The PDK used here is IHP SG13G2 with a modified .lib file: the timing, capacitance and power values were changed, while the .lef, .gds and wire RC files are unchanged. All results below are for the modified .lib, and differ from what the original PDK gives.

$ cat src/rtl/median_scan_ctrl.sv
// rtl/median_scan_ctrl.sv - raster scan controller feeding 3x3 windows to a median datapath
module median_scan_ctrl #(
    parameter int IMG_W = 640,
    parameter int IMG_H = 480,
    parameter int AW    = 19
) (
    input  logic          clk,
    input  logic          rst,
    input  logic          start,
    output logic          busy,
    output logic          done,
    output logic          rd_en,
    output logic [AW-1:0] rd_addr,
    input  logic [7:0]    rd_data,
    output logic          pix_we,
    output logic [3:0]    pix_idx,
    output logic [7:0]    pix_data,
    output logic          win_valid,
    input  logic          med_valid,
    input  logic [7:0]    med_data,
    output logic          wr_en,
    output logic [AW-1:0] wr_addr,
    output logic [7:0]    wr_data,
    input  logic          wr_ready
);

    localparam int XW = (IMG_W > 1) ? $clog2(IMG_W) : 1;
    localparam int YW = (IMG_H > 1) ? $clog2(IMG_H) : 1;
    localparam logic [XW-1:0] X_MAX = XW'(IMG_W - 1);
    localparam logic [YW-1:0] Y_MAX = YW'(IMG_H - 1);
    localparam logic [AW-1:0] W_A   = AW'(IMG_W);

    typedef enum logic [2:0] {
        IDLE,
        FETCH,
        LOAD,
        WAIT,
        WRITE,
        FIN
    } state_t;

    state_t        state;
    logic [XW-1:0] x;
    logic [YW-1:0] y;
    logic [3:0]    tap;

    logic [XW-1:0] next_x;
    logic [YW-1:0] next_y;
    logic          last_pix;

    // Tap k sits at (k/3-1, k%3-1) around (px,py); edges replicate the border pixel.
    function automatic logic [AW-1:0] tap_addr(input logic [XW-1:0] px,
                                               input logic [YW-1:0] py,
                                               input logic [3:0]    k);
        logic [XW-1:0] cx;
        logic [YW-1:0] cy;
        cx = px;
        cy = py;
        case (k)
            4'd0, 4'd3, 4'd6: if (px != '0) cx = px - 1'b1;
            4'd2, 4'd5, 4'd8: if (px != X_MAX) cx = px + 1'b1;
            default: ;
        endcase
        case (k)
            4'd0, 4'd1, 4'd2: if (py != '0) cy = py - 1'b1;
            4'd6, 4'd7, 4'd8: if (py != Y_MAX) cy = py + 1'b1;
            default: ;
        endcase
        return AW'(cy) * W_A + AW'(cx);
    endfunction

    always_comb begin
        last_pix = (x == X_MAX) && (y == Y_MAX);
        next_x   = x + 1'b1;
        next_y   = y;
        if (x == X_MAX) begin
            next_x = '0;
            next_y = y + 1'b1;
        end
    end

    always_ff @(posedge clk) begin
        if (rst) begin
            state     <= IDLE;
            x         <= '0;
            y         <= '0;
            tap       <= '0;
            busy      <= 1'b0;
            done      <= 1'b0;
            rd_en     <= 1'b0;
            rd_addr   <= '0;
            pix_we    <= 1'b0;
            pix_idx   <= '0;
            pix_data  <= '0;
            win_valid <= 1'b0;
            wr_en     <= 1'b0;
            wr_addr   <= '0;
            wr_data   <= '0;
        end else begin
            // The source answers each read by the following edge, so the tap
            // strobe simply trails rd_en by one cycle.
            pix_we    <= rd_en;
            if (rd_en) begin
                pix_idx  <= tap;
                pix_data <= rd_data;
            end
            done      <= 1'b0;
            win_valid <= 1'b0;

            case (state)
                IDLE: begin
                    if (start) begin
                        x       <= '0;
                        y       <= '0;
                        tap     <= '0;
                        busy    <= 1'b1;
                        rd_en   <= 1'b1;
                        rd_addr <= tap_addr(XW'(0), YW'(0), 4'd0);
                        state   <= FETCH;
                    end
                end
                FETCH: begin
                    if (tap == 4'd8) begin
                        rd_en <= 1'b0;
                        state <= LOAD;
                    end else begin
                        tap     <= tap + 4'd1;
                        rd_addr <= tap_addr(x, y, tap + 4'd1);
                    end
                end
                LOAD: begin
                    win_valid <= 1'b1;
                    state     <= WAIT;
                end
                WAIT: begin
                    if (med_valid) begin
                        wr_data <= med_data;
                        wr_addr <= AW'(y) * W_A + AW'(x);
                        wr_en   <= 1'b1;
                        state   <= WRITE;
                    end
                end
                WRITE: begin
                    if (wr_ready) begin
                        wr_en <= 1'b0;
                        if (last_pix) begin
                            busy  <= 1'b0;
                            done  <= 1'b1;
                            state <= FIN;
                        end else begin
                            x       <= next_x;
                            y       <= next_y;
                            tap     <= '0;
                            rd_en   <= 1'b1;
                            rd_addr <= tap_addr(next_x, next_y, 4'd0);
                            state   <= FETCH;
                        end
                    end
                end
                FIN: begin
                    state <= IDLE;
                end
                default: begin
                    state <= IDLE;
                end
            endcase
        end
    end

endmodule

$ cat config.mk
export PLATFORM = ihp-sg13g2
export DESIGN_NAME = median_scan_ctrl
export DESIGN_NICKNAME = d
export VERILOG_FILES = /design/src/rtl/median_scan_ctrl.sv
export SDC_FILE = /design/constraint.sdc
export NUM_CORES = 1
export LEC_CHECK = 0
export ABC_AREA = 1
export BUFFER_PORTS_ARGS = -buffer_cell sg13g2_buf_2
export CAP_MARGIN = 0
export CORE_MARGIN = 22
export CORE_UTILIZATION = 30
export CTS_CLUSTER_DIAMETER = 120
export DETAILED_ROUTE_END_ITERATION = 10
export GPL_ROUTABILITY_DRIVEN = 0
export HOLD_SLACK_MARGIN = 0.02
export LIB_FILES = /design/modified/sg13g2_stdcell_typ_1p20V_25C.lib
export PLACE_DENSITY = 0.48
export SYNTH_ARGS = -nofsm -noshare
export SYNTH_HDL_FRONTEND = slang
export SYNTH_SLANG_ARGS = --single-unit
$ cat constraint.sdc
create_clock -name clk -period 5.6 [get_ports clk]
set_input_delay 0 -clock clk [delete_from_list [all_inputs] [get_ports clk]]
set_output_delay 0 -clock clk [all_outputs]
set_load 0.005 [all_outputs]
$ cat ihp-sg13g2_excerpts/config.mk
# Some lines of ihp-sg13g2/config.mk
# A value set with ?= is a default, which the design's own settings replace.
export DONT_USE_CELLS += \
sg13g2_lgcp_1 \
sg13g2_sighold \
sg13g2_slgcp_1 \
sg13g2_dfrbp_2
export CORE_MARGIN ?= 17.5
export PLACE_DENSITY ?= 0.65
export MIN_ROUTING_LAYER    ?= Metal2
export MAX_ROUTING_LAYER    ?= Metal5
$ cat ihp-sg13g2_excerpts/tech.lef
# Some lines of ihp-sg13g2/lef/sg13g2_tech.lef
LAYER Metal1
  TYPE ROUTING ;
  DIRECTION HORIZONTAL ;
  PITCH 0.42 ;
  WIDTH 0.16 ;
END Metal1
LAYER Metal2
  TYPE ROUTING ;
  DIRECTION VERTICAL ;
  PITCH 0.48 ;
  WIDTH 0.20 ;
END Metal2
LAYER Metal3
  TYPE ROUTING ;
  DIRECTION HORIZONTAL ;
  PITCH 0.42 ;
  WIDTH 0.20 ;
END Metal3
LAYER Metal4
  TYPE ROUTING ;
  DIRECTION VERTICAL ;
  PITCH 0.48 ;
  WIDTH 0.20 ;
END Metal4
LAYER Metal5
  TYPE ROUTING ;
  DIRECTION HORIZONTAL ;
  PITCH 0.42 ;
  WIDTH 0.20 ;
END Metal5
# Some lines of ihp-sg13g2/lef/sg13g2_stdcell.lef
SITE CoreSite
  CLASS CORE ;
  SIZE 0.48 BY 3.78 ;
END CoreSite
$ cat ihp-sg13g2_excerpts/setRC.tcl
# Some lines of ihp-sg13g2/setRC.tcl
# kohm/um and pF/um, for estimates until the routed wires are extracted.
set_layer_rc -layer Metal2 -resistance 2.53519E-03 -capacitance 1.69121E-04
set_layer_rc -layer Metal3 -resistance 1.54329E-03 -capacitance 1.82832E-04
set_layer_rc -layer Metal4 -resistance 6.31424E-04 -capacitance 1.66454E-04
set_layer_rc -layer Metal5 -resistance 6.84051E-04 -capacitance 8.57431E-05
set_wire_rc -signal -resistance 2.07259E-03 -capacitance 1.73072E-04
set_wire_rc -clock -resistance 2.48603E-03 -capacitance 1.44812E-04
$ cat ihp-sg13g2_excerpts/modified/cells.lib
/* Modified .lib (not the original IHP SG13G2 values) */
/* Excerpt of the modified library that the flow read. Cells: for some kinds of gate, the type with
   the most instances after synthesis of run 1. Some cells of the worst setup path after synthesis
   of run 1 are included. Delay tables are given for some arcs of that path, cut to the rows and
   columns near its slews and loads. The other tables are samples, cut to their first index points.
   Everything else is left out. */
/* /design/modified/sg13g2_stdcell_typ_1p20V_25C.lib (modified) */
library (sg13g2_stdcell_typ_1p20V_25C) {
  delay_model : table_lookup;
  capacitive_load_unit (1,pf);
  leakage_power_unit : "1pW";
  time_unit : "1ns";
  voltage_unit : "1V";
  nom_voltage : 1.2;
  power_lut_template (POWER_7x7ds1) {
    variable_1 : input_transition_time;
    variable_2 : total_output_net_capacitance;
  }
  lu_table_template (TIMING_DELAY_7x7ds1) {
    variable_1 : input_net_transition;
    variable_2 : total_output_net_capacitance;
  }
  power_lut_template (passive_POWER_7x1ds1) {
    variable_1 : input_transition_time;
  }
  cell (sg13g2_a21oi_1) {
    area : 9.072;
    cell_leakage_power : 82.4234;
    pin (Y) {
      direction : "output";
      function : "!((A1*A2)+B1)";
      timing () {
        related_pin : "A1";
        timing_sense : negative_unate;
        timing_type : combinational;
        cell_fall (TIMING_DELAY_7x7ds1) {
          index_1 ("0.0186, 0.0966, 0.174");
          index_2 ("0.001, 0.0234, 0.039");
          values ( \
            "0.0367231, 0.124878, 0.184422", \
            "0.0638283, 0.163947, 0.224029", \
            "0.0807857, 0.198309, 0.261734" \
          );
        }
      }
    }
    pin (A1) {
      direction : "input";
      capacitance : 0.00334545;
      rise_capacitance : 0.00331437;
      fall_capacitance : 0.00337653;
    }
    pin (A2) {
      direction : "input";
      capacitance : 0.00338493;
      rise_capacitance : 0.00343636;
      fall_capacitance : 0.00333351;
    }
    pin (B1) {
      direction : "input";
      capacitance : 0.0031949;
      rise_capacitance : 0.00327317;
      fall_capacitance : 0.00311665;
    }
  }
  cell (sg13g2_and2_1) {
    area : 9.072;
    cell_leakage_power : 125.225;
    pin (X) {
      direction : "output";
      function : "(A*B)";
      timing () {
        related_pin : "A";
        timing_sense : positive_unate;
        timing_type : combinational;
        cell_rise (TIMING_DELAY_7x7ds1) {
          index_1 ("0.0186, 0.0966, 0.174");
          index_2 ("0.001, 0.0234");
          values ( \
            "0.0921535, 0.187764", \
            "0.136897, 0.233861", \
            "0.166259, 0.264371" \
          );
        }
      }
    }
    pin (A) {
      direction : "input";
      capacitance : 0.00277139;
      rise_capacitance : 0.00277336;
      fall_capacitance : 0.00276941;
    }
    pin (B) {
      direction : "input";
      capacitance : 0.00276437;
      rise_capacitance : 0.00282256;
      fall_capacitance : 0.00270619;
    }
  }
  cell (sg13g2_buf_1) {
    area : 7.2576;
    cell_leakage_power : 73.9124;
    pin (X) {
      direction : "output";
      function : "A";
    }
    pin (A) {
      direction : "input";
      capacitance : 0.00217285;
      rise_capacitance : 0.00220102;
      fall_capacitance : 0.00214469;
    }
  }
  cell (sg13g2_buf_8) {
    area : 23.5872;
    pin (X) {
      direction : "output";
      function : "A";
      timing () {
        related_pin : "A";
        timing_sense : positive_unate;
        timing_type : combinational;
        cell_rise (TIMING_DELAY_7x7ds1) {
          index_1 ("0.0186, 0.0966, 0.174");
          index_2 ("0.001, 0.1872");
          values ( \
            "0.049166, 0.113266", \
            "0.0824371, 0.147572", \
            "0.104083, 0.170945" \
          );
        }
      }
    }
    pin (A) {
      direction : "input";
      capacitance : 0.00822315;
      rise_capacitance : 0.0083605;
      fall_capacitance : 0.00808581;
    }
  }
  cell (sg13g2_dfrbpq_1) {
    area : 48.9888;
    cell_leakage_power : 342.046;
    pin (Q) {
      direction : "output";
      function : "IQ";
      timing () {
        related_pin : "CLK";
        timing_sense : non_unate;
        timing_type : rising_edge;
        cell_rise (TIMING_DELAY_7x7ds1) {
          index_1 ("0.0186, 0.0966");
          index_2 ("0.001, 0.0234");
          values ( \
            "0.126613, 0.17946", \
            "0.157045, 0.210359" \
          );
        }
      }
    }
    pin (CLK) {
      direction : "input";
      capacitance : 0.00246502;
      rise_capacitance : 0.00264272;
      fall_capacitance : 0.00225769;
      internal_power () {
        rise_power (passive_POWER_7x1ds1) {
          index_1 ("0.0186, 0.0966, 0.174");
          values ( \
            "0.00883744, 0.0085284, 0.00854952" \
          );
        }
      }
    }
    pin (D) {
      direction : "input";
      capacitance : 0.00126346;
      rise_capacitance : 0.00125448;
      fall_capacitance : 0.00127245;
    }
    pin (RESET_B) {
      direction : "input";
      capacitance : 0.00452713;
      rise_capacitance : 0.00453597;
      fall_capacitance : 0.00451976;
    }
    ff (IQ,IQN) {
      clear : "RESET_B'";
      clocked_on : "CLK";
      next_state : "D";
    }
  }
  cell (sg13g2_inv_1) {
    area : 5.4432;
    cell_leakage_power : 44.7323;
    pin (Y) {
      direction : "output";
      function : "!(A)";
      internal_power () {
        related_pin : "A";
        rise_power (POWER_7x7ds1) {
          index_1 ("0.0186, 0.0966");
          index_2 ("0.001, 0.0234, 0.039");
          values ( \
            "0.000911022, 0.00117152, 0.00116794", \
            "0.000910752, 0.00102651, 0.00107251" \
          );
        }
      }
    }
    pin (A) {
      direction : "input";
      capacitance : 0.00232263;
      rise_capacitance : 0.00236455;
      fall_capacitance : 0.00228073;
    }
  }
  cell (sg13g2_inv_8) {
    area : 18.144;
    pin (Y) {
      direction : "output";
      function : "!(A)";
      timing () {
        related_pin : "A";
        timing_sense : negative_unate;
        timing_type : combinational;
        cell_fall (TIMING_DELAY_7x7ds1) {
          index_1 ("0.0186, 0.0966");
          index_2 ("0.001, 0.1872");
          values ( \
            "0.0143434, 0.065083", \
            "0.0279763, 0.106097" \
          );
        }
      }
    }
    pin (A) {
      direction : "input";
      capacitance : 0.0181851;
      rise_capacitance : 0.0185102;
      fall_capacitance : 0.0178599;
    }
  }
  cell (sg13g2_nand2_2) {
    area : 10.8864;
    cell_leakage_power : 138.112;
    pin (Y) {
      direction : "output";
      function : "!(A*B)";
      timing () {
        related_pin : "A";
        timing_sense : negative_unate;
        timing_type : combinational;
        cell_fall (TIMING_DELAY_7x7ds1) {
          index_1 ("0.0186, 0.0966, 0.174, 0.3294, 0.6408");
          index_2 ("0.001, 0.0468, 0.078");
          values ( \
            "0.0410833, 0.190161, 0.288578", \
            "0.072023, 0.25143, 0.351043", \
            "0.0894799, 0.304648, 0.410371", \
            "0.112977, 0.388377, 0.511969", \
            "0.147025, 0.513162, 0.670051" \
          );
        }
      }
    }
    pin (A) {
      direction : "input";
      capacitance : 0.00458513;
      rise_capacitance : 0.00466106;
      fall_capacitance : 0.0045092;
    }
    pin (B) {
      direction : "input";
      capacitance : 0.00468477;
      rise_capacitance : 0.00488089;
      fall_capacitance : 0.00448864;
    }
  }
  cell (sg13g2_nor2_1) {
    area : 7.2576;
    cell_leakage_power : 57.2172;
    pin (Y) {
      direction : "output";
      function : "!(A+B)";
      internal_power () {
        related_pin : "B";
        rise_power (POWER_7x7ds1) {
          index_1 ("0.0186, 0.0966");
          index_2 ("0.001, 0.0234, 0.039");
          values ( \
            "0.00176056, 0.00208986, 0.00209184", \
            "0.00169482, 0.00189022, 0.00191822" \
          );
        }
      }
    }
    pin (A) {
      direction : "input";
      capacitance : 0.00343597;
      rise_capacitance : 0.00340376;
      fall_capacitance : 0.00346817;
    }
    pin (B) {
      direction : "input";
      capacitance : 0.00329854;
      rise_capacitance : 0.00338183;
      fall_capacitance : 0.00321523;
    }
  }
  cell (sg13g2_nor2_2) {
    area : 10.8864;
    pin (Y) {
      direction : "output";
      function : "!(A+B)";
      timing () {
        related_pin : "B";
        timing_sense : negative_unate;
        timing_type : combinational;
        cell_rise (TIMING_DELAY_7x7ds1) {
          index_1 ("0.0186, 0.0966");
          index_2 ("0.001, 0.0234, 0.039");
          values ( \
            "0.0251593, 0.0804469, 0.11743", \
            "0.0417838, 0.107926, 0.145739" \
          );
        }
        cell_fall (TIMING_DELAY_7x7ds1) {
          index_1 ("0.0186, 0.0966, 0.174");
          index_2 ("0.001, 0.0234");
          values ( \
            "0.0160033, 0.0385644", \
            "0.031293, 0.0705103", \
            "0.0393513, 0.0914198" \
          );
        }
      }
    }
    pin (A) {
      direction : "input";
      capacitance : 0.00655775;
      rise_capacitance : 0.00650609;
      fall_capacitance : 0.00660942;
    }
    pin (B) {
      direction : "input";
      capacitance : 0.00633288;
      rise_capacitance : 0.00649877;
      fall_capacitance : 0.00616699;
    }
  }
  cell (sg13g2_o21ai_1) {
    area : 9.072;
    cell_leakage_power : 108.91;
    pin (Y) {
      direction : "output";
      function : "!((A1+A2)*B1)";
      timing () {
        related_pin : "A1";
        timing_sense : negative_unate;
        timing_type : combinational;
        cell_rise (TIMING_DELAY_7x7ds1) {
          index_1 ("0.0186, 0.0966");
          index_2 ("0.001, 0.0234, 0.039");
          values ( \
            "0.0848887, 0.284006, 0.42035", \
            "0.121092, 0.325161, 0.461863" \
          );
        }
      }
    }
    pin (A1) {
      direction : "input";
      capacitance : 0.0030344;
      rise_capacitance : 0.00311776;
      fall_capacitance : 0.00295103;
    }
    pin (A2) {
      direction : "input";
      capacitance : 0.00300654;
      rise_capacitance : 0.00317479;
      fall_capacitance : 0.00283829;
    }
    pin (B1) {
      direction : "input";
      capacitance : 0.00288867;
      rise_capacitance : 0.00296966;
      fall_capacitance : 0.00280768;
    }
  }
  cell (sg13g2_or2_1) {
    area : 9.072;
    cell_leakage_power : 119.491;
    pin (X) {
      direction : "output";
      function : "(A+B)";
      timing () {
        related_pin : "A";
        timing_sense : positive_unate;
        timing_type : combinational;
        cell_rise (TIMING_DELAY_7x7ds1) {
          index_1 ("0.0186, 0.0966");
          index_2 ("0.001, 0.0234, 0.039");
          values ( \
            "0.057494, 0.124788, 0.169089", \
            "0.095401, 0.163229, 0.207584" \
          );
        }
      }
    }
    pin (A) {
      direction : "input";
      capacitance : 0.00219719;
      rise_capacitance : 0.00218878;
      fall_capacitance : 0.00220559;
    }
    pin (B) {
      direction : "input";
      capacitance : 0.00204444;
      rise_capacitance : 0.00209057;
      fall_capacitance : 0.00199829;
    }
  }
  cell (sg13g2_tiehi) {
    area : 7.2576;
    cell_leakage_power : 43.5496;
    pin (L_HI) {
      direction : "output";
      function : "1";
    }
  }
  cell (sg13g2_xnor2_1) {
    area : 14.5152;
    cell_leakage_power : 169.447;
    pin (Y) {
      direction : "output";
      function : "!(A^B)";
      timing () {
        related_pin : "A";
        timing_sense : non_unate;
        timing_type : combinational;
        cell_rise (TIMING_DELAY_7x7ds1) {
          index_1 ("0.0186, 0.0966, 0.174");
          index_2 ("0.001, 0.0234, 0.039");
          values ( \
            "0.0527642, 0.180823, 0.268057", \
            "0.0794797, 0.212026, 0.299613", \
            "0.0960758, 0.238976, 0.32732" \
          );
        }
      }
    }
    pin (A) {
      direction : "input";
      capacitance : 0.00663371;
      rise_capacitance : 0.00667288;
      fall_capacitance : 0.00659455;
    }
    pin (B) {
      direction : "input";
      capacitance : 0.00600421;
      rise_capacitance : 0.00602934;
      fall_capacitance : 0.00597907;
    }
  }
}
(results with the modified .lib)
Yosys cells after proc, flatten, opt, wreduce, memory -nomap -nowiden
Index checks and enable logic that the tools add are counted.
{"block": "classes", "add_sub_neg": 10, "mul": 3, "n_eq_ne": 23, "n_mux": 61, "n_bitwise": 2, "reduce_logical": 22}
{"op": "$mux 10", "count": 14}
{"op": "$mux 9", "count": 14}
{"op": "$mux 19", "count": 4}
{"op": "$add 19x10->19", "count": 3}
{"op": "$pmux 19 s3", "count": 1}
{"op": "$pmux 10 s2", "count": 2}
{"op": "$mul 9x3->12 const B", "count": 3}
{"op": "$pmux 9 s2", "count": 2}
{"op": "$reduce_bool 10->1", "count": 2}
{"op": "$sub 10x1->10 const B", "count": 2}
{"op": "$reduce_bool 9->1", "count": 2}
{"op": "$sub 9x1->9 const B", "count": 2}
{"op": "$mux 4", "count": 4}
{"op": "$mux 3", "count": 5}
{"op": "$pmux 3 s5", "count": 1}
{"op": "$reduce_or 3->1", "count": 5}
{"op": "$ne 2x2->1 const B", "count": 7}
{"op": "$eq 4x3->1 const B", "count": 3}
{"op": "$pmux 4 s3", "count": 1}
{"op": "$reduce_and 4->1", "count": 3}
{"op": "$add 10x1->10 const B", "count": 1}
{"op": "$eq 10x10->1 const B", "count": 1}
{"op": "$mux 1", "count": 10}
{"op": "$ne 10x10->1 const B", "count": 1}
{"op": "other kinds (21)", "count": 28}
{"block": "word_totals", "regBits": 90, "in_bits": 21, "output_inout_bits": 64, "elab_cells": 136}

Longest topological paths before layout
Gate-level depths: netlist of run 1.
{"block": "depth", "ltp_word": 13, "mapped_depth": 43, "mapped_depth_nobuf": 42}

Worst setup path before layout of run 1
No wires, ideal clock.
{"block": "synth_timing", "kind": "flip-flop to flip-flop", "from": "reg x[1]", "to": "reg rd_addr[18]", "arrival_ns": 2.405, "t_required_ns": 5.506, "path_slack_ns": 3.101, "stages_incl_launch_ff": 32, "cell_sequence": "dfrbpq_1 -> buf_8 -> nand2_2 -> nor4_2 -> nand2_2 -> nor4_2 -> buf_8 -> inv_8 -> nor2_2 -> nor2_2 -> nor3_2 -> inv_4 -> nor4_2 -> inv_2 -> nor4_2 -> buf_8 -> nor2_2 -> nor2_2 -> nor2_1 -> xnor2_1 -> nor2_2 -> nor2_2 -> nor3_2 -> nand2_2 -> nor2_2 -> inv_2 -> nor4_2 -> nor2b_2 -> a21oi_1 -> nor2b_2 -> nor2b_1 -> nor2b_2"}
{"block": "synth_via", "elab_chain_len": 13, "word_cells_on_any_way": 37}
{"element": "start: declaration", "line_no": "43", "rtl": "logic [XW-1:0] x;"}
{"element": "start signal: assignment", "line_no": "151", "rtl": "x <= next_x;"}
{"element": "$eq 10x10->1", "line_no": "73, 76"}
{"element": "$mux 9", "line_no": "76", "rtl": "if (x == X_MAX) begin"}
{"element": "$sub 9x1->9 / $reduce_bool 9->1 (equally long branches)", "line_no": "65", "rtl": "4'd0, 4'd1, 4'd2: if (py != '0) cy = py - 1'b1;"}
{"element": "$mux 9", "line_no": "65"}
{"element": "$mux 9", "line_no": "146", "rtl": "if (last_pix) begin"}
{"element": "$mux 9", "line_no": "144", "rtl": "if (wr_ready) begin"}
{"element": "$mux 9", "line_no": "110", "rtl": "case (state)"}
{"element": "$mux 9", "line_no": "83", "rtl": "if (rst) begin"}
{"element": "$mul 9x3->12", "line_no": "69", "rtl": "return AW'(cy) * W_A + AW'(cx);"}
{"element": "$add 19x10->19", "line_no": "69"}
{"element": "$mux 19", "line_no": "146"}
{"element": "$mux 19", "line_no": "144"}
{"element": "$pmux 19 s3", "line_no": "110"}
{"element": "end signal: assignment", "line_no": "118", "rtl": "rd_addr <= tap_addr(XW'(0), YW'(0), 4'd0);"}
{"element": "end signal: assignment", "line_no": "128", "rtl": "rd_addr <= tap_addr(x, y, tap + 4'd1);"}
{"element": "end signal: assignment", "line_no": "155", "rtl": "rd_addr <= tap_addr(next_x, next_y, 4'd0);"}
{"element": "end: declaration", "line_no": "13", "rtl": "output logic [AW-1:0] rd_addr,"}
Several ways; a longest one is shown, not always the timed one. The select of a mux whose other input is x is not followed.
A chain may end at the register's enable or synchronous reset.

Worst setup path after layout of run 1
{"block": "layout_timing", "from": "reg x[0]", "to": "reg rd_addr[18]"}
Same word-level chain as after synthesis.

Use of the excerpt's cells after synthesis of run 1
{"lib_cell": "nor2_1", "count": 320, "total_area_um2": 2322.4}
{"lib_cell": "inv_1", "count": 142, "total_area_um2": 772.9}
{"lib_cell": "dfrbpq_1", "count": 90, "total_area_um2": 4409.0}
{"lib_cell": "a21oi_1", "count": 75, "total_area_um2": 680.4}
{"lib_cell": "xnor2_1", "count": 53, "total_area_um2": 769.3}
{"lib_cell": "buf_1", "count": 32, "total_area_um2": 232.2}
{"lib_cell": "nor2_2", "count": 29, "total_area_um2": 315.7}
{"lib_cell": "buf_8", "count": 11, "total_area_um2": 259.5}
{"lib_cell": "nand2_2", "count": 8, "total_area_um2": 87.1}
{"lib_cell": "and2_1", "count": 6, "total_area_um2": 54.4}
{"lib_cell": "inv_8", "count": 2, "total_area_um2": 36.3}
{"lib_cell": "o21ai_1", "count": 2, "total_area_um2": 18.1}
{"lib_cell": "or2_1", "count": 1, "total_area_um2": 9.1}
{"lib_cell": "tiehi", "count": 1, "total_area_um2": 7.3}
{"lib_cell": "types not in the excerpt (17)", "count": 285, "total_area_um2": 2940.0}
{"lib_cell": "all cells", "count": 1057, "total_area_um2": 12913.8}

Slew, load and delay along the worst setup path after synthesis of run 1
No wires, ideal clock.
{"block": "synth_path_start", "kind": "flip-flop to flip-flop", "launch_clk_at_ns": 0.0000}
{"lib_cell": "dfrbpq_1", "arc": "CLK -> Q", "edge_in_out": "rise -> rise", "input_slew_ns": 0.0000, "fanout": 1, "load_pF": 0.0084, "arc_delay_ns": 0.1367, "out_arrival_ns": 0.1367}
{"lib_cell": "buf_8", "arc": "A -> X", "edge_in_out": "rise -> rise", "input_slew_ns": 0.0368, "fanout": 6, "load_pF": 0.0213, "arc_delay_ns": 0.0639, "out_arrival_ns": 0.2006}
{"lib_cell": "nand2_2", "arc": "B -> Y", "edge_in_out": "rise -> fall", "input_slew_ns": 0.0220, "fanout": 3, "load_pF": 0.0115, "arc_delay_ns": 0.0853, "out_arrival_ns": 0.2859}
{"lib_cell": "nor4_2", "arc": "D -> Y", "edge_in_out": "fall -> rise", "input_slew_ns": 0.0698, "fanout": 4, "load_pF": 0.0188, "arc_delay_ns": 0.1509, "out_arrival_ns": 0.4368}
{"lib_cell": "nand2_2", "arc": "A -> Y", "edge_in_out": "rise -> fall", "input_slew_ns": 0.1772, "fanout": 2, "load_pF": 0.0083, "arc_delay_ns": 0.1246, "out_arrival_ns": 0.5614}
{"lib_cell": "nor4_2", "arc": "D -> Y", "edge_in_out": "fall -> rise", "input_slew_ns": 0.0932, "fanout": 1, "load_pF": 0.0084, "arc_delay_ns": 0.1056, "out_arrival_ns": 0.6669}
{"lib_cell": "buf_8", "arc": "A -> X", "edge_in_out": "rise -> rise", "input_slew_ns": 0.1116, "fanout": 9, "load_pF": 0.0505, "arc_delay_ns": 0.1040, "out_arrival_ns": 0.7710}
{"lib_cell": "inv_8", "arc": "A -> Y", "edge_in_out": "rise -> fall", "input_slew_ns": 0.0369, "fanout": 4, "load_pF": 0.0161, "arc_delay_ns": 0.0222, "out_arrival_ns": 0.7932}
{"lib_cell": "nor2_2", "arc": "B -> Y", "edge_in_out": "fall -> rise", "input_slew_ns": 0.0141, "fanout": 1, "load_pF": 0.0065, "arc_delay_ns": 0.0376, "out_arrival_ns": 0.8308}
{"lib_cell": "nor2_2", "arc": "B -> Y", "edge_in_out": "rise -> fall", "input_slew_ns": 0.0372, "fanout": 3, "load_pF": 0.0159, "arc_delay_ns": 0.0373, "out_arrival_ns": 0.8681}
{"lib_cell": "nor3_2", "arc": "C -> Y", "edge_in_out": "fall -> rise", "input_slew_ns": 0.0350, "fanout": 2, "load_pF": 0.0153, "arc_delay_ns": 0.0941, "out_arrival_ns": 0.9622}
{"lib_cell": "inv_4", "arc": "A -> Y", "edge_in_out": "rise -> fall", "input_slew_ns": 0.1072, "fanout": 3, "load_pF": 0.0124, "arc_delay_ns": 0.0397, "out_arrival_ns": 1.0019}
{"lib_cell": "[... 8 more ...]"}
{"lib_cell": "nor2_2", "arc": "B -> Y", "edge_in_out": "fall -> rise", "input_slew_ns": 0.0723, "fanout": 3, "load_pF": 0.0133, "arc_delay_ns": 0.0710, "out_arrival_ns": 1.6843}
{"lib_cell": "nor2_2", "arc": "B -> Y", "edge_in_out": "rise -> fall", "input_slew_ns": 0.0646, "fanout": 2, "load_pF": 0.0093, "arc_delay_ns": 0.0370, "out_arrival_ns": 1.7213}
{"lib_cell": "nor3_2", "arc": "C -> Y", "edge_in_out": "fall -> rise", "input_slew_ns": 0.0453, "fanout": 3, "load_pF": 0.0114, "arc_delay_ns": 0.0826, "out_arrival_ns": 1.8040}
{"lib_cell": "nand2_2", "arc": "A -> Y", "edge_in_out": "rise -> fall", "input_slew_ns": 0.0893, "fanout": 2, "load_pF": 0.0084, "arc_delay_ns": 0.0978, "out_arrival_ns": 1.9018}
{"lib_cell": "nor2_2", "arc": "B -> Y", "edge_in_out": "fall -> rise", "input_slew_ns": 0.0735, "fanout": 3, "load_pF": 0.0115, "arc_delay_ns": 0.0663, "out_arrival_ns": 1.9681}
{"lib_cell": "inv_2", "arc": "A -> Y", "edge_in_out": "rise -> fall", "input_slew_ns": 0.0593, "fanout": 2, "load_pF": 0.0092, "arc_delay_ns": 0.0347, "out_arrival_ns": 2.0028}
{"lib_cell": "nor4_2", "arc": "D -> Y", "edge_in_out": "fall -> rise", "input_slew_ns": 0.0245, "fanout": 3, "load_pF": 0.0098, "arc_delay_ns": 0.0954, "out_arrival_ns": 2.0982}
{"lib_cell": "nor2b_2", "arc": "B_N -> Y", "edge_in_out": "rise -> rise", "input_slew_ns": 0.1185, "fanout": 4, "load_pF": 0.0148, "arc_delay_ns": 0.1333, "out_arrival_ns": 2.2315}
{"lib_cell": "a21oi_1", "arc": "A1 -> Y", "edge_in_out": "rise -> fall", "input_slew_ns": 0.0653, "fanout": 1, "load_pF": 0.0062, "arc_delay_ns": 0.0752, "out_arrival_ns": 2.3067}
{"lib_cell": "nor2b_2", "arc": "A -> Y", "edge_in_out": "fall -> rise", "input_slew_ns": 0.0589, "fanout": 1, "load_pF": 0.0034, "arc_delay_ns": 0.0396, "out_arrival_ns": 2.3462}
{"lib_cell": "nor2b_1", "arc": "A -> Y", "edge_in_out": "rise -> fall", "input_slew_ns": 0.0324, "fanout": 1, "load_pF": 0.0062, "arc_delay_ns": 0.0314, "out_arrival_ns": 2.3776}
{"lib_cell": "nor2b_2", "arc": "A -> Y", "edge_in_out": "fall -> rise", "input_slew_ns": 0.0270, "fanout": 1, "load_pF": 0.0012, "arc_delay_ns": 0.0273, "out_arrival_ns": 2.4049}
{"block": "synth_capture", "arrival_ns": 2.4049, "t_required_ns": 5.5062, "path_slack_ns": 3.1012}

(results with the modified .lib)
==> metrics.md, run 1 <==
| Metric | Value |
|---|---|
| Seq/Total Area, Yosys | `0.341` |
| CTS tree | `done` |
| Final period utilization | `0.589` |
| Post-DP HPWL | `22,200 um` |
| Outcome | `finished with violations` |
| Reg-to-reg slack, setup | `2.30 ns` |
| Vias per cell | `5.34` |
| Die area | `63,200 um^2` |
| TritonCTS Buffers | `17` |
| CP max stage cell | `nor4_2` |
| H-tree levels | `4` |
| Total Neg Setup Slack | `0 ns` |
| Area grow syn2layout | `17.1%` |
| Synth Register Bits | `90` |
| Port buffer count | `84` |
| Startpoint types | `register` |
| Power per cell area | `125 nW/um^2` |
| Vias in the first global route | `6,972` |
| Critical path fanouts, max | `8` |
| Root Buffer | `buf_8` |
| Die Wd | `251 um` |
| Largest net degree at the start of global routing | `17` |
| Hold Path Class | `primary input to register` |
| Worst vdd ir | `2920 uV` |
| Clk pin slew, worst setup/hold paths | `0.02 ns` |
| Top_reg_cell synth | `dfrbpq_1` |
| Tap cells | `0` |
| Post-synth cell types | `31` |
| Max Cap Violations | `0` |
| Post-Syn Area | `12,900 um^2` |
| P_leak | `1.30 uW` |
| Total track usage | `0.0594` |
| Yosys top cell area share | `0.341` |
| Metal3 wire length | `11,700 um` |
| Top cells by area, synth | `dfrbpq_1 34%, nor2_1 18%, nor3_1 8.2%` |
| Initial antenna violation count | `0` |
| # DRC | `0` |
| Slowest cell delay on critical path | `0.24 ns` |
| GRT overflow | `0` |
| Crit path arrival time | `3.46 ns` |
| Routed Metal4 length | `544 um` |
| Critical path class | `register to register` |
| Final hold violations | `0` |
| Synth warnings | `1` |
| Routed wire length per instance | `21.7 um` |
| Metal2 Routed Length | `15,100 um` |
| # rows | `54` |
| Cell taking the most area after synthesis | `dfrbpq_1` |
| DR vias | `6,724` |
| WP data required | `5.77 ns` |
| Post-synthesis average cell area | `12.2 um^2` |
| Setup bufs post-CTS | `0` |
| Failing checks | `max-fanout violations` |
| Clock sink count | `90` |
| Slew @ Worst Pin | `0.580 ns` |
| Tmin final | `3.30 ns` |
| Relative slew slack | `0.769` |
| Initial Util | `0.305` |
| I/O pins | `85` |
| Setup Skew | `0.00905 ns` |
| Post-synth top cells | `320 x nor2_1, 142 x inv_1, 117 x nor3_1` |
| Cell count after synthesis | `1,057` |
| Die Y-Extent | `251 um` |
| Detail Route Antenna Nets | `0` |
| Global-route wire length before repair | `43,900 um` |
| Setup Viol. Count Final | `0` |
| Share of cells above drive strength 1 | `0.164` |
| RSZ-0062 raised after global routing | `no` |
| Placed cell count | `1,216` |
| Highest clock rate | `303 MHz` |
| Final WL | `27,400 um` |
| Core Area | `42,300 um^2` |
| Initial DRC Count | `304` |
| Crit path capture type | `register` |
| Diode count | `0` |
| Nets | `1,276` |
| Post-Layout Cell Count | `1,259` |
| Max-fanout violation count | `1` |
| Iteration count of the initial detailed-routing pass | `4` |
| Clk buf depth | `2` |
| Most instantiated library cell after synthesis | `nor2_1` |
| Fin. max-slew vios | `0` |
| Worst-Skew Late Latency | `0.26 ns` |
==> registers in the layout, indices dropped and copies added, names as in the netlist <==
register   cells
rd_en          1
rd_addr       19
wr_addr       19
busy           1
wr_en          1
pix_idx        4
win_valid      1
wr_data        8
done           1
y              9
pix_data       8
tap            4
x             10
state          3
pix_we         1
==> per-layer routing <==
metal	share of wire	global-route usage
Metal2	0.55	0.151
Metal3	0.43	0.0931
Metal4	0.020	0
Metal5	0	0
==> cell usage in the layout (no fill, tap or decap), types with 8 or more instances in the layout <==
| cell | instances |
|---|---|
| nor3_1 | 117 |
| xnor2_1 | 53 |
| dlygate4sd3_1 | 20 |
| a221oi_1 | 14 |
| nand2_2 | 8 |
| dfrbpq_1 | 90 |
| nor2b_1 | 28 |
| inv_2 | 25 |
| buf_2 | 90 |
| buf_16 | 16 |
| buf_1 | 43 |
| nor2b_2 | 8 |
| inv_1 | 142 |
| tiehi | 90 |
| nor3_2 | 9 |
| a21oi_1 | 75 |
| nor2_2 | 29 |
| nor2_1 | 320 |
| a22oi_1 | 30 |
==> layout make-up <==
| class | instances | area [um^2] |
|---|---|---|
| Inverter | 176 | 1070 |
| Tie cell | 90 | 653 |
| Clock buffer | 23 | 804 |
| Sequential cell | 90 | 4410 |
| Fill cell | 2872 | 27200 |
| Multi-Input combinational cell | 733 | 6790 |
| Timing Repair Buffer | 147 | 1400 |
==> worst max-delay path: cells and delay by family (launching register included) <==
kind            cells  cell delay, ns
simple gates       20            1.93
buf+inv             6            0.68
compound gates      3            0.36
flops               1            0.22
==> power breakdown <==
group	switching, uW	internal, uW
registers	46.6	835
clock network	204	312
logic	340	148
==> stage by stage <==
| stage | hold WS, ns | utilization | setup WS [ns] | total power (uW) | area (um^2) |
|---|---|---|---|---|---|
| floorplan | 0.0732 | - | 3.10 | 1190 | 13600 |
| global placement | 0.143 | 0.331 | 2.34 | 1390 | 14000 |
| detailed placement | 0.146 | 0.331 | 2.30 | 1390 | 14000 |
| CTS | 0.181 | 0.357 | 2.27 | 1920 | 15100 |
| global route | 0.190 | 0.357 | 1.90 | 2030 | 15100 |
| finish | 0.207 | 0.357 | 2.30 | 1890 | 15100 |
==> worst paths after layout <==
path,cells after the start,to,startpoint
hold reg to reg,1,win_valid,state[0]
setup / recovery,29,rd_addr[18],x[0]
hold / removal,3,wr_en,wr_ready
setup reg to reg,29,rd_addr[18],x[0]
==> kinds of logic after synthesis <==
| logic type | Yosys count | share of synthesized area |
|---|---|---|
| other cells | 1 | 0.000562 |
| compound gates | 127 | 0.102 |
| buf+inv | 233 | 0.132 |
| flops | 90 | 0.341 |
| simple gates | 546 | 0.357 |
| xor+xnor | 60 | 0.0674 |
==> repair_timing <==
action | CTS | global route
endpoints found under the hold margin | 23 | 0
resized for setup | 0 | 0
hold buffers | 20 | 0
No activity file was read; power rests on OpenSTA's default activity.
==> inputs of run 2 (changes only) <==
ABC_AREA = 0   (was 1)
PLACE_DENSITY = 0.49   (was 0.48)
clock period = 2.7 ns   (was 5.6 ns; I/O delays follow)
(results with the modified .lib)
==> metrics.md, run 2 <==
| Metric | Value |
|---|---|
| Fill count | `3,513` |
| Reg-to-reg slack, setup | `0.18 ns` |
| Sw Pwr | `568 uW` |
| Setup Skew | `0.0155 ns` |
| Die Y-Extent | `273 um` |
| Slowest cell delay on critical path | `0.25 ns` |
| Critical path class | `register to register` |
| Iteration count of the initial detailed-routing pass | `4` |
| Commonest non-fill, non-tap cell in the layout | `buf_1` |
| Seq/Total Area, Yosys | `0.281` |
| Hold Path Class | `primary input to register` |
| Initial DRC Count | `569` |
| Top Registers | `rd_addr x19, wr_addr x19, x x10` |
| Post-DP HPWL | `35,100 um` |
| Setup Viol. Count Final | `0` |
| Outcome | `finished with violations` |
| I/O pins | `85` |
| Top cells by area, synth | `dfrbpq_1 28%, a21oi_1 7.5%, nand2_1 6.8%` |
| Crit path arrival time | `2.67 ns` |
| TritonCTS Buffers | `17` |
| Cell taking the most area after synthesis | `dfrbpq_1` |
| Vias in the first global route | `9,998` |
| Post-synth top cells | `148 x nand2_1, 129 x a21oi_1, 123 x nor2_1` |
| Port buffer count | `84` |
| Startpoint types | `register` |
| # DRC | `0` |
| Net Sw Frac | `0.208` |
| Clk buf depth | `2` |
| Power per cell area | `143 nW/um^2` |
| GRT overflow | `0` |
| Global-route wire length before repair | `66,700 um` |
| Final period utilization | `0.933` |
| Post-Layout Cell Count | `1,613` |
| Routed Metal4 length | `1100 um` |
| Cell count after synthesis | `1,270` |
| Sequential share of power | `0.539` |
| Metal3 wire length | `22,200 um` |
| CTS tree | `done` |
| Final hold violations | `0` |
| Worst vdd ir | `5240 uV` |
| Routed wire length per instance | `27.3 um` |
| CP cell instances | `buf_4 -> nand4_1 -> buf_2 -> nor2_2 -> a221oi_1 -> buf_1 -> nor3_2 -> nand3_1 -> nand4_1 -> nand3_1 -> buf_1 -> nand2b_1 -> a221oi_1 -> nand3b_1 -> buf_2 -> nor3_1 -> nand2b_2` |
| Most frequent cells in the layout | `228 x buf_1, 140 x nand2_1, 128 x a21oi_1, 128 x buf_2, 122 x nor2_1` |
| Core Area | `51,800 um^2` |
| Clk pwr share | `0.403` |
| Nets | `1,630` |
| Post-synthesis compound-gate area fraction | `0.226` |
| Fin worst setup slack | `0.181 ns` |
| Max Cap Violations | `0` |
| Crit path max-delay family | `simple AND/OR/NAND/NOR gates` |
| Detail Route Antenna Nets | `0` |
| Tmin final | `2.52 ns` |
| Pre-CTS setup slack | `0.0593 ns` |
| Die Wd | `273 um` |
| DR vias | `9,878` |
| Max-fanout violation count | `1` |
| Worst-Skew Late Latency | `0.26 ns` |
| Initial Util | `0.303` |
| WP data required | `2.85 ns` |
| Yosys top cell area share | `0.281` |
| Most instantiated library cell after synthesis | `nand2_1` |
| CP Buf/Inv Count | `5` |
| Comb power frac | `0.058` |
| Post-layout power | `2730 uW` |
| Post-synth cell types | `38` |
| Post-Syn Area | `15,700 um^2` |
| Cell Int Power | `2160 uW` |
| Placed cell count | `1,525` |
| Critical path fanouts, max | `7` |
| Tap cells | `0` |
| Final WL | `44,100 um` |
| Slew @ Worst Pin | `0.703 ns` |
| Diode count | `0` |
| Fin. max-slew vios | `0` |
| P_leak | `1.57 uW` |
| Post-synthesis xor/xnor area fraction | `0.0638` |
| Synth Register Bits | `90` |
| Top_reg_cell synth | `dfrbpq_1` |
| Simple-gate portion of the synthesized area | `0.325` |
| Mux contribution to synthesized area | `0.00924` |
| Largest family of logic cells by synthesized area | `simple AND/OR/NAND/NOR gates` |
| Crit path capture type | `register` |
| Vias per cell | `6.12` |
| Total Neg Setup Slack | `0 ns` |
| # rows | `60` |
| CP max stage cell | `nand3_1` |
| WHS | `0.205 ns` |
| Relative slew slack | `0.720` |
| Clock sink count | `90` |
| Failing checks | `max-fanout violations` |
| Largest net degree at the start of global routing | `17` |
| Synth warnings | `1` |
| Total track usage | `0.0772` |
| Clk pin slew, worst setup/hold paths | `0.03 ns` |
| Root Buffer | `buf_8` |
| Share of cells above drive strength 1 | `0.120` |
| Area grow syn2layout | `22.0%` |
| H-tree levels | `4` |
| Post-synthesis average cell area | `12.4 um^2` |
| Metal2 Routed Length | `20,800 um` |
| Die area | `74,400 um^2` |
| Highest clock rate | `397 MHz` |
| Initial antenna violation count | `0` |
==> run 2: final cells by class <==
class | count | area [um^2] | share of cell area
Sequential cell | 90 | 4420 | 0.230
Multi-Input combinational cell | 1001 | 9890 | 0.516
Timing Repair Buffer | 380 | 3240 | 0.169
Inverter | 29 | 158 | 0.00824
Tie cell | 90 | 653 | 0.0341
Clock buffer | 23 | 804 | 0.0419
==> run 2: power groups by stage <==
stage                     logic, uW  registers, uW  clock network (uW)
after floorplan                86.0           1480                   0
after global placement          142           1490                   0
after detailed placement        142           1490                   0
after CTS                       156           1470                1130
after global routing            179           1470                1190
final                           157           1470                1100
==> run 2: metrics by stage <==
stage / utilization / area (um^2)
floorplan: - / 16400
global placement: 0.338 / 17500
detailed placement: 0.338 / 17500
CTS: 0.360 / 18600
global route: 0.370 / 19200
finish: 0.370 / 19200
==> run 2: metal layers <==
metal,GRT usage,share of wire
Metal5,0,0
Metal4,0.000939,0.025
Metal3,0.142,0.50
Metal2,0.169,0.47
==> run 2: path summary, 6_finish.rpt <==
kind / startpoint / to / cells after the start
worst min-delay path: rst / rd_addr[10] / 3
worst max-delay path: y[1] / rd_addr[17] / 17
worst min register to register: busy / busy / 2
worst max register to register: y[1] / rd_addr[17] / 17
==> run 2: kinds of logic (layout without fill, tap and decap cells) <==
family,count (synthesis),in the layout
AOI/OAI and AO/OA,348,348
xor gates and xnor gates,69,69
buffers and inverters,178,432
DFF,90,90
muxes,8,8
other,1,90
and+or+nand+nor,576,576
==> run 2: tightest hold or removal path, cell delays in order <==
cell,delay [ns]
dlygate4sd3_1,0.30
buf_2,0.09
nor2_1,0.04
==> run 2: repair_timing <==
action,4_1_cts,5_1_grt
hold buffers,20,0
endpoints found under the setup margin,0,11
resized for setup,0,52
hold endpoints to repair,23,0
setup buffers,0,45
==> inputs of run 3 (changes only) <==
PLACE_DENSITY = default   (was 0.49)
REMOVE_ABC_BUFFERS = 1   (was default)
(results with the modified .lib)
==> metrics.md, run 3 (synthesis results as in run 2) <==
| Metric | Value |
|---|---|
| Power per cell area | `143 nW/um^2` |
| # DRC | `0` |
| Worst-Skew Late Latency | `0.27 ns` |
| Post-DP HPWL | `33,300 um` |
| CP Buf/Inv Count | `8` |
| Detail Route Antenna Nets | `0` |
| Most frequent cells in the layout | `224 x buf_1, 143 x nand2_1, 131 x buf_2` |
| Worst vdd ir | `1920 uV` |
| Iteration count of the initial detailed-routing pass | `5` |
| Clk pin slew, worst setup/hold paths | `0.03 ns` |
| Global-route wire length before repair | `64,400 um` |
| Clock sink count | `90` |
| Metal3 wire length | `19,400 um` |
| Outcome | `finished with violations` |
| Post-Layout Cell Count | `1,613` |
| Crit path max-delay family | `simple AND/OR/NAND/NOR gates` |
| Largest net degree at the start of global routing | `17` |
| Routed Metal4 length | `2440 um` |
| Relative slew slack | `0.798` |
| Nets | `1,630` |
| Critical path fanouts, max | `7` |
| Commonest non-fill, non-tap cell in the layout | `buf_1` |
| Diode count | `0` |
| Critical path class | `register to register` |
| Hold Crit Depth | `4` |
| Fin. max-slew vios | `0` |
| Initial DRC Count | `665` |
| Top Registers | `rd_addr x19, wr_addr x19, x x10` |
| Final WL | `42,300 um` |
| Fill count | `3,457` |
| Crit path capture type | `register` |
| P_leak | `1.57 uW` |
| Max Cap Violations | `0` |
| Area grow syn2layout | `22.4%` |
| Vias in the first global route | `9,676` |
| Core Util, Final | `0.371` |
| WP data required | `2.85 ns` |
| Startpoint types | `register` |
| Metal2 Routed Length | `20,400 um` |
| H-tree levels | `4` |
| CTS tree | `done` |
| Most used cell along the critical path | `buf_2` |
| DR vias | `10,200` |
| Reg-to-reg slack, setup | `0.06 ns` |
| Slowest cell delay on critical path | `0.30 ns` |
| Initial antenna violation count | `0` |
| Hold Path Class | `primary input to register` |
| Port buffer count | `84` |
| CP cell instances | `and4_1 -> buf_2 -> buf_8 -> nand3_1 -> buf_2 -> a221oi_1 -> buf_1 -> nor3_2 -> nand3_1 -> buf_2 -> a21o_1 -> and3_1 -> o21ai_1 -> buf_2 -> a221oi_1 -> nand3b_1 -> buf_2 -> buf_1 -> a22oi_1 -> nand2b_2` |
| Routed wire length per instance | `26.2 um` |
| Final hold violations | `0` |
| Total Neg Setup Slack | `0 ns` |
| Die Y-Extent | `273 um` |
| GRT overflow | `0` |
| Reg-to-Reg Start | `y[0]` |
| Tmin final | `2.64 ns` |
| Setup Skew | `0.0204 ns` |
| Clk buf depth | `2` |
| Die Wd | `273 um` |
| CP max stage cell | `and4_1` |
| Crit path arrival time | `2.79 ns` |
| Hold Path Sink | `state[0]` |
| TritonCTS Buffers | `17` |
| Highest clock rate | `379 MHz` |
| RSZ-0062 raised after global routing | `yes` |
| I/O pins | `85` |
| Root Buffer | `buf_8` |
| Worst r2r dst | `rd_addr[17]` |
| Slew @ Worst Pin | `0.507 ns` |
| Placed cell count | `1,526` |
| Core Area | `51,800 um^2` |
| Final period utilization | `0.977` |
| Tap cells | `0` |
| Failing checks | `max-fanout violations` |
| Total track usage | `0.0739` |
| R2R cell count | `20` |
| # rows | `60` |
| Max-fanout violation count | `1` |
| Vias per cell | `6.31` |
| Initial Util | `0.303` |
| Die area | `74,400 um^2` |
| Hold_sp | `start` |
| Share of cells above drive strength 1 | `0.123` |
| Setup Viol. Count Final | `0` |
-- run 3: changes by cell type in the layout (fill, tap and decap cells not counted), sizes merged --
cell         before  now
dlygate4sd3      20   22
buf             383  381
-- run 3: stage by stage --
stage | area, um^2 | worst slack [ns] | total power [uW] | hold WS [ns]
6_report | 19200 | 0.0622 | 2740 | 0.0436
2_1_floorplan | 15000 | -0.919 | 1550 | 0.0420
4_1_cts | 18700 | 0.0293 | 2770 | 0.0297
3_3_place_gp | 17500 | 0.127 | 1630 | 0.159
5_1_grt | 19200 | -0.0658 | 2850 | 0.0619
3_5_place_dp | 17500 | 0.0899 | 1630 | 0.164
-- run 3: final cells by class --
class | instances | area (um^2) | area share
clock buffer | 23 | 804 | 0.0418
inverter | 29 | 160 | 0.00831
multi-input combinational | 1001 | 9910 | 0.516
sequential | 90 | 4420 | 0.230
tie | 90 | 653 | 0.0340
timing repair buffer | 380 | 3280 | 0.170
-- run 3: metal layers --
layer   global-route usage  vias to the layer above  share of wire
Metal2               0.176                     4679           0.48
Metal5                   0                        -        0.00052
Metal1                   -                     5099              -
Metal4             0.00335                        4          0.058
Metal3               0.122                      398           0.46
-- run 3: how the worst max path moves through the flow --
stage / start / endpoint / depth (start not counted)
after global placement: tap[2] / rd_addr[17] / 17
after detailed placement: y[2] / rd_addr[17] / 15
final: y[0] / rd_addr[17] / 20
after floorplan: y[1] / rd_addr[12] / 7
after CTS: y[2] / rd_addr[17] / 15
after global routing: y[3] / rd_addr[17] / 20
-- run 3: timing repair --
item / 4_1_cts / 5_1_grt
endpoints found under the setup margin: 0 / 12
gates resized for setup: 0 / 55
hold buffers: 22 / 0
setup buffers: 0 / 42
hold endpoints to repair: 21 / 0
-- run 3: report_power, final --
group / total [uW] / internal [uW] / switching (uW)
logic: 156 / 48.8 / 108
clock network: 1110 / 649 / 465
registers: 1470 / 1470 / 7.52
-- run 3: worst reg2reg max path: cells and delay by family (launching register included) --
family	cells	stage delay, ns
simple gates	7	0.99
buf+inv	8	0.73
compound gates	5	0.58
flops	1	0.21
